===== config.mk =====
export PLATFORM = ihp-sg13g2
export DESIGN_NAME = vram_arbiter
export DESIGN_NICKNAME = d
export VERILOG_FILES = /design/src/rtl/vram_pkg.sv /design/src/rtl/vram_clear_seq.sv /design/src/rtl/vram_arbiter.sv
export SDC_FILE = /design/constraint.sdc
export NUM_CORES = 1
export LEC_CHECK = 0
export BUFFER_PORTS_ARGS = -buffer_cell sg13g2_buf_4
export CORE_AREA = 20 20 83 86
export CTS_CLUSTER_DIAMETER = 120
export DETAILED_ROUTE_END_ITERATION = 8
export DIE_AREA = 0 0 103 106
export HOLD_SLACK_MARGIN = 0.05
export PLACE_DENSITY = 0.53
export SLEW_MARGIN = 0
export SYNTH_ARGS = -nofsm -noshare
export SYNTH_HDL_FRONTEND = slang
export SYNTH_SLANG_ARGS = --single-unit

===== constraint.sdc =====
create_clock -name clk -period 1.4 [get_ports clk]
set_clock_uncertainty 0.05 [all_clocks]
set_input_delay 0.28 -clock clk [delete_from_list [all_inputs] [get_ports clk]]
set_output_delay 0.28 -clock clk [all_outputs]
set_load 0.005 [all_outputs]

===== src/rtl/vram_pkg.sv =====
// rtl/vram_pkg.sv - shared types and defaults for the VRAM arbiter
package vram_pkg;

  localparam int DEF_ADDR_W = 14;

  typedef logic [2:0] rgb_t;

  typedef enum logic {CLR_IDLE, CLR_RUN} clr_state_t;

  localparam rgb_t DEF_CLR_RGB = 3'b000;

endpackage


===== src/rtl/vram_clear_seq.sv =====
// rtl/vram_clear_seq.sv - frame-clear sweep FSM and address counter
// Advances only on cycles where the arbiter grants it the VRAM port.
module vram_clear_seq
  import vram_pkg::*;
#(
  parameter int ADDR_W = DEF_ADDR_W,
  parameter int DEPTH  = 2**ADDR_W
) (
  input  logic              clk,
  input  logic              rst_n,
  input  logic              i_start,
  input  logic              i_grant,
  output logic              o_busy,
  output logic              o_done,
  output logic [ADDR_W-1:0] o_addr
);

  localparam logic [ADDR_W-1:0] LAST = ADDR_W'(DEPTH - 1);

  clr_state_t        r_state;
  clr_state_t        w_next;
  logic [ADDR_W-1:0] r_cnt;
  logic              r_done;
  logic              w_last_write;

  assign w_last_write = (r_state == CLR_RUN) && i_grant && (r_cnt == LAST);

  always_ff @(posedge clk or negedge rst_n) begin
    if (!rst_n) begin
      r_state <= CLR_IDLE;
      r_cnt   <= '0;
      r_done  <= 1'b0;
    end else begin
      r_state <= w_next;
      r_done  <= w_last_write;
      if ((r_state == CLR_IDLE) && i_start) begin
        r_cnt <= '0;
      end else if ((r_state == CLR_RUN) && i_grant) begin
        r_cnt <= w_last_write ? '0 : r_cnt + 1'b1;
      end
    end
  end

  always_comb begin
    w_next = r_state;
    case (r_state)
      CLR_IDLE: if (i_start) w_next = CLR_RUN;
      CLR_RUN:  if (w_last_write) w_next = CLR_IDLE;
      default:  w_next = CLR_IDLE;
    endcase
  end

  always_comb begin
    o_busy = (r_state == CLR_RUN);
    o_done = r_done;
    o_addr = r_cnt;
  end

endmodule


===== src/rtl/vram_arbiter.sv =====
// rtl/vram_arbiter.sv - single-port VRAM arbiter: scan-out read > frame clear > pixel writer
// Clear engine is built only when VRAM_CLEAR_EN is defined.
module vram_arbiter
  import vram_pkg::*;
#(
  parameter int   ADDR_W  = DEF_ADDR_W,
  parameter int   DEPTH   = 2**ADDR_W,
  parameter rgb_t CLR_RGB = DEF_CLR_RGB
) (
  input  logic              clk,
  input  logic              rst_n,
  input  logic              rd_req,
  input  logic [ADDR_W-1:0] rd_addr,
  input  logic              rd_blank,
  output logic              rd_valid,
  output logic [2:0]        rd_rgb,
  input  logic              wr_valid,
  output logic              wr_ready,
  input  logic [ADDR_W-1:0] wr_addr,
  input  logic [2:0]        wr_rgb,
  input  logic              clr_start,
  output logic              clr_busy,
  output logic              clr_done,
  output logic              vram_en,
  output logic              vram_ssr,
  output logic              vram_we,
  output logic [ADDR_W-1:0] vram_addr,
  output logic [2:0]        vram_di,
  input  logic [2:0]        vram_do
);

  logic              r_rd_valid;
  logic              w_clr_busy;
  logic              w_clr_done;
  logic              w_clr_grant;
  logic [ADDR_W-1:0] w_clr_addr;

  assign w_clr_grant = rst_n & ~rd_req & w_clr_busy;

`ifdef VRAM_CLEAR_EN
  vram_clear_seq #(
    .ADDR_W (ADDR_W),
    .DEPTH  (DEPTH)
  ) u_clear_seq (
    .clk     (clk),
    .rst_n   (rst_n),
    .i_start (clr_start),
    .i_grant (w_clr_grant),
    .o_busy  (w_clr_busy),
    .o_done  (w_clr_done),
    .o_addr  (w_clr_addr)
  );
`else
  localparam int unused_depth = DEPTH;
  logic w_unused_clr;
  assign w_clr_busy   = 1'b0;
  assign w_clr_done   = 1'b0;
  assign w_clr_addr   = '0;
  assign w_unused_clr = &{1'b0, clr_start, w_clr_grant};
`endif

  // Priority mux; everything is held off while in reset.
  always_comb begin
    vram_en   = 1'b0;
    vram_we   = 1'b0;
    vram_ssr  = 1'b0;
    vram_addr = rd_addr;
    vram_di   = wr_rgb;
    if (!rst_n) begin
      vram_en = 1'b0;
    end else if (rd_req) begin
      vram_en   = 1'b1;
      vram_ssr  = rd_blank;
      vram_addr = rd_addr;
    end else if (w_clr_busy) begin
      vram_en   = 1'b1;
      vram_we   = 1'b1;
      vram_addr = w_clr_addr;
      vram_di   = CLR_RGB;
    end else if (wr_valid) begin
      vram_en   = 1'b1;
      vram_we   = 1'b1;
      vram_addr = wr_addr;
      vram_di   = wr_rgb;
    end
  end

  always_ff @(posedge clk or negedge rst_n) begin
    if (!rst_n) begin
      r_rd_valid <= 1'b0;
    end else begin
      r_rd_valid <= rd_req;
    end
  end

  assign wr_ready = rst_n & ~rd_req & ~w_clr_busy;
  assign rd_valid = r_rd_valid;
  assign rd_rgb   = vram_do;
  assign clr_busy = w_clr_busy;
  assign clr_done = w_clr_done;

endmodule

# Word level (Yosys, flattened, before mapping)
# Index checks and enable logic that the tools add are counted.
[op_classes]
bitwise = 2
mux = 10
[ops]
columns = ["cell", "n"]
rows = [
  ["$mux W14", 3],
  ["$mux W1", 7],
  ["$and A1 B1 Y1", 1],
  ["$not A1 Y1", 1],
]
[totals]
register_bits = 1
output_inout_bits = 27
in_bits = 40

# Logic depth before layout (Yosys ltp)
[depth]
word_depth = 3
depth_mapped = 4
depth_no_buf = 2

# Worst setup path after synthesis
# No wires, ideal clock.
[synth_timing]
kind = "input port to output port"
startpoint = "in rd_req"
endpoint = "out vram_addr[10]"
cell_stages = 4
arrival_ns = 0.690
setup_slack_ns = 0.380
cell_sequence = "nand3b_1 buf_4 buf_16 mux2_1"
[synth_via]
elab_chain_cells = 2
[synth_rtl]
columns = ["element", "line", "rtl"]
rows = [
  ["start, declared", "vram_arbiter.sv:12", "input logic rd_req,"],
  ["$mux W14", "vram_arbiter.sv:71", "end else if (rd_req) begin"],
  ["$mux W14", "vram_arbiter.sv:69", "if (!rst_n) begin"],
  ["end, declared", "vram_arbiter.sv:27", "output logic [ADDR_W-1:0] vram_addr,"],
]
# Every way passes these cells.

# Worst setup path in the final report
[layout_timing]
startpoint = "in rd_req"
endpoint = "out vram_addr[5]"
# Same word-level chain as after synthesis.

==> impl_metrics.json <==
{
  "yosysMostFrequentCell": "mux2_1",
  "taps": 0,
  "die-area_um2": 10920,
  "nNetsFinal": 118,
  "maxCapViolCount": 0,
  "synth_top_area_share_pct": 33.21,
  "end_kind": "output pin",
  "syn-mean-instance-area_um2": 15.37,
  "dp_hpwl_um": 2330,
  "cp_data_arrival_time_ps": 980,
  "ys_types": 12,
  "required_ps": 1070,
  "p_seq_share_pct": 23.9,
  "slew_headroom_pct": 91.38,
  "gp_congestion": 0.6209,
  "fp-row-count": 16,
  "p_comb_uw": 126,
  "rsz0062_at_grt": "false",
  "post-route-util_pct": 30.48,
  "grt.metal3_usage_pct": 6.616,
  "synth_cells": 32,
  "ios": 67,
  "wl_per_cell_um": 32.18,
  "largest_reg_flops": 1,
  "antenna_found_initial": 0,
  "top_usage_layer": "Metal3",
  "ys_ff_latch": 1,
  "yosys.area.top_type": "mux2_1",
  "path_cells": "buf_4 > nand3b_1 > buf_4 > mux2_1 > buf_4",
  "hold_violations": 0,
  "p_comb_share_pct": 76.0,
  "setup_viol": 0,
  "synthTopCellsByCount": "mux2_1, buf_1, mux2_2, inv_1",
  "routed_via_density": 4.303,
  "core_um2": 3774,
  "powerDensity_nw_per_um2": 144.0,
  "vias": 327,
  "grt_pass1_vias": 390,
  "use_metal4_pct": 0,
  "slowest_stage": "nand3b_1",
  "drv_fanout": 0,
  "synth-main-ff-cell": "dfrbpq_1",
  "top_power_group": "combinational logic",
  "min_path_type": "in -> reg",
  "grt_max_degree": 9,
  "cts_hold_buf": 0,
  "antenna_cells": 0,
  "powerSeq_uw": 39.6,
  "io_buffers": 51,
  "fin_crit_sh_pct": 93.46,
  "first_pass_iters": 2,
  "max_freq_mhz": 764.3,
  "clk_pin_slew_ps": 0,
  "cp_common_cell": "buf_4",
  "intPower_uw": 134.3,
  "drive_gt1_share_pct": 76.32,
  "synth_area_leaders": "mux2_1, mux2_2, buf_1, dfrbpq_1, buf_16",
  "slew_violations": 0,
  "setup-tns-final_ps": 0,
  "fillers": 266,
  "p_sw_share_pct": 18.85,
  "cp_top_family": "buffers and inverters",
  "antenna_left": 0,
  "die_h_um": 106,
  "start_util_pct": 13.03,
  "cts_setup_buffers": 0,
  "ys_warn_count": 1,
  "drc": 0,
  "startpoint_type": "primary input",
  "critPathKind": "in -> out",
  "netlist_area_um2": 491.7,
  "drt-initial-drc-count": 5,
  "p_sw_uw": 31.24,
  "seq_area_frac_synth_pct": 9.963,
  "grt_pass1_wl_um": 3477,
  "fp.dieW_um": 103,
  "cts_resized": 0,
  "track_usage_pct": 3.025,
  "drt_wl_total_um": 2446,
  "critPathMaxFanout": 8,
  "ir_worst_vdd_mv": 0.3566,
  "gr-total-overflow": 0,
  "status": "complete, no violations",
  "p_leak_uw": 0.1747,
  "use_metal2_pct": 5.195,
  "slowest_delay_ps": 220,
  "area_growth_syn_to_layout_pct": 133.9,
  "worstMarginPinSlew_ps": 216.0,
  "path_buf_inv": 3,
  "post-route-min-period_ps": 1308
}
==> path summary, 6_finish.rpt <==
kind | end | startpoint | slack, ps | cells after the start
min in group asynchronous | rd_valid$_DFF_PN0_ | rst_n | 420 | 1
worst min-delay path | rd_valid$_DFF_PN0_ | rd_req | 340 | 1
worst max-delay path | vram_addr[5] | rd_req | 90 | 5
max in group asynchronous | rd_valid$_DFF_PN0_ | rst_n | 860 | 1
==> power groups by stage <==
stage                     clock network, µW  registers [µW]  logic, µW
after floorplan                           0            39.6       41.1
after global placement                    0            39.6        126
after detailed placement                  0            39.6        128
after CTS                                 0            39.6        128
after global routing                      0            39.7        135
==> layout by cell type (no fill, tap or decap) <==
master	count
and3_1	1
buf_4	53
dfrbpq_1	1
inv_1	2
mux2_1	9
mux2_2	5
nand3b_1	1
nor2b_1	1
o21ai_1	1
tielo	2
==> layer usage <==
layer / vias up / part of all wire (%) / wire length, µm
Metal1: 187 / - / -
Metal2: 140 / 33 / 801
Metal5: - / 0 / 0
Metal3: 0 / 67 / 1644
Metal4: 0 / 0 / 0
==> layout make-up <==
cell class / count / area (µm²) / area share [%]
Sequential cell: 1 / 48.99 / 4.259
Multi-Input combinational cell: 18 / 306.6 / 26.66
Timing Repair Buffer: 53 / 769.3 / 66.88
Inverter: 2 / 10.89 / 0.9464
Tie cell: 2 / 14.52 / 1.262
==> metrics by stage <==
step                      worst slack [ps]  cell area [µm²]  total power (µW)  hold slack, ps  instances
after floorplan                      380.5            499.0             80.79           262.2         33
after global placement               101.6             1150             165.7           336.0         76
after detailed placement             80.75             1150             167.3           337.4         76
after CTS                            74.85             1150             167.7           337.4         76
after global routing                 19.76             1150             174.8           339.5         76
final                                91.61             1150             165.7           335.8         76
==> logic make-up (layout without fill, tap and decap cells) <==
family | after synthesis | in the layout | share of synthesized area [%]
mux | 14 | 14 | 53.51
buf+inv | 12 | 55 | 26.20
flops | 1 | 1 | 9.963
other cells | 1 | 2 | 1.476
compound gates | 1 | 1 | 1.845
simple gates | 3 | 3 | 7.011
(Power assumes the default switching activity.)
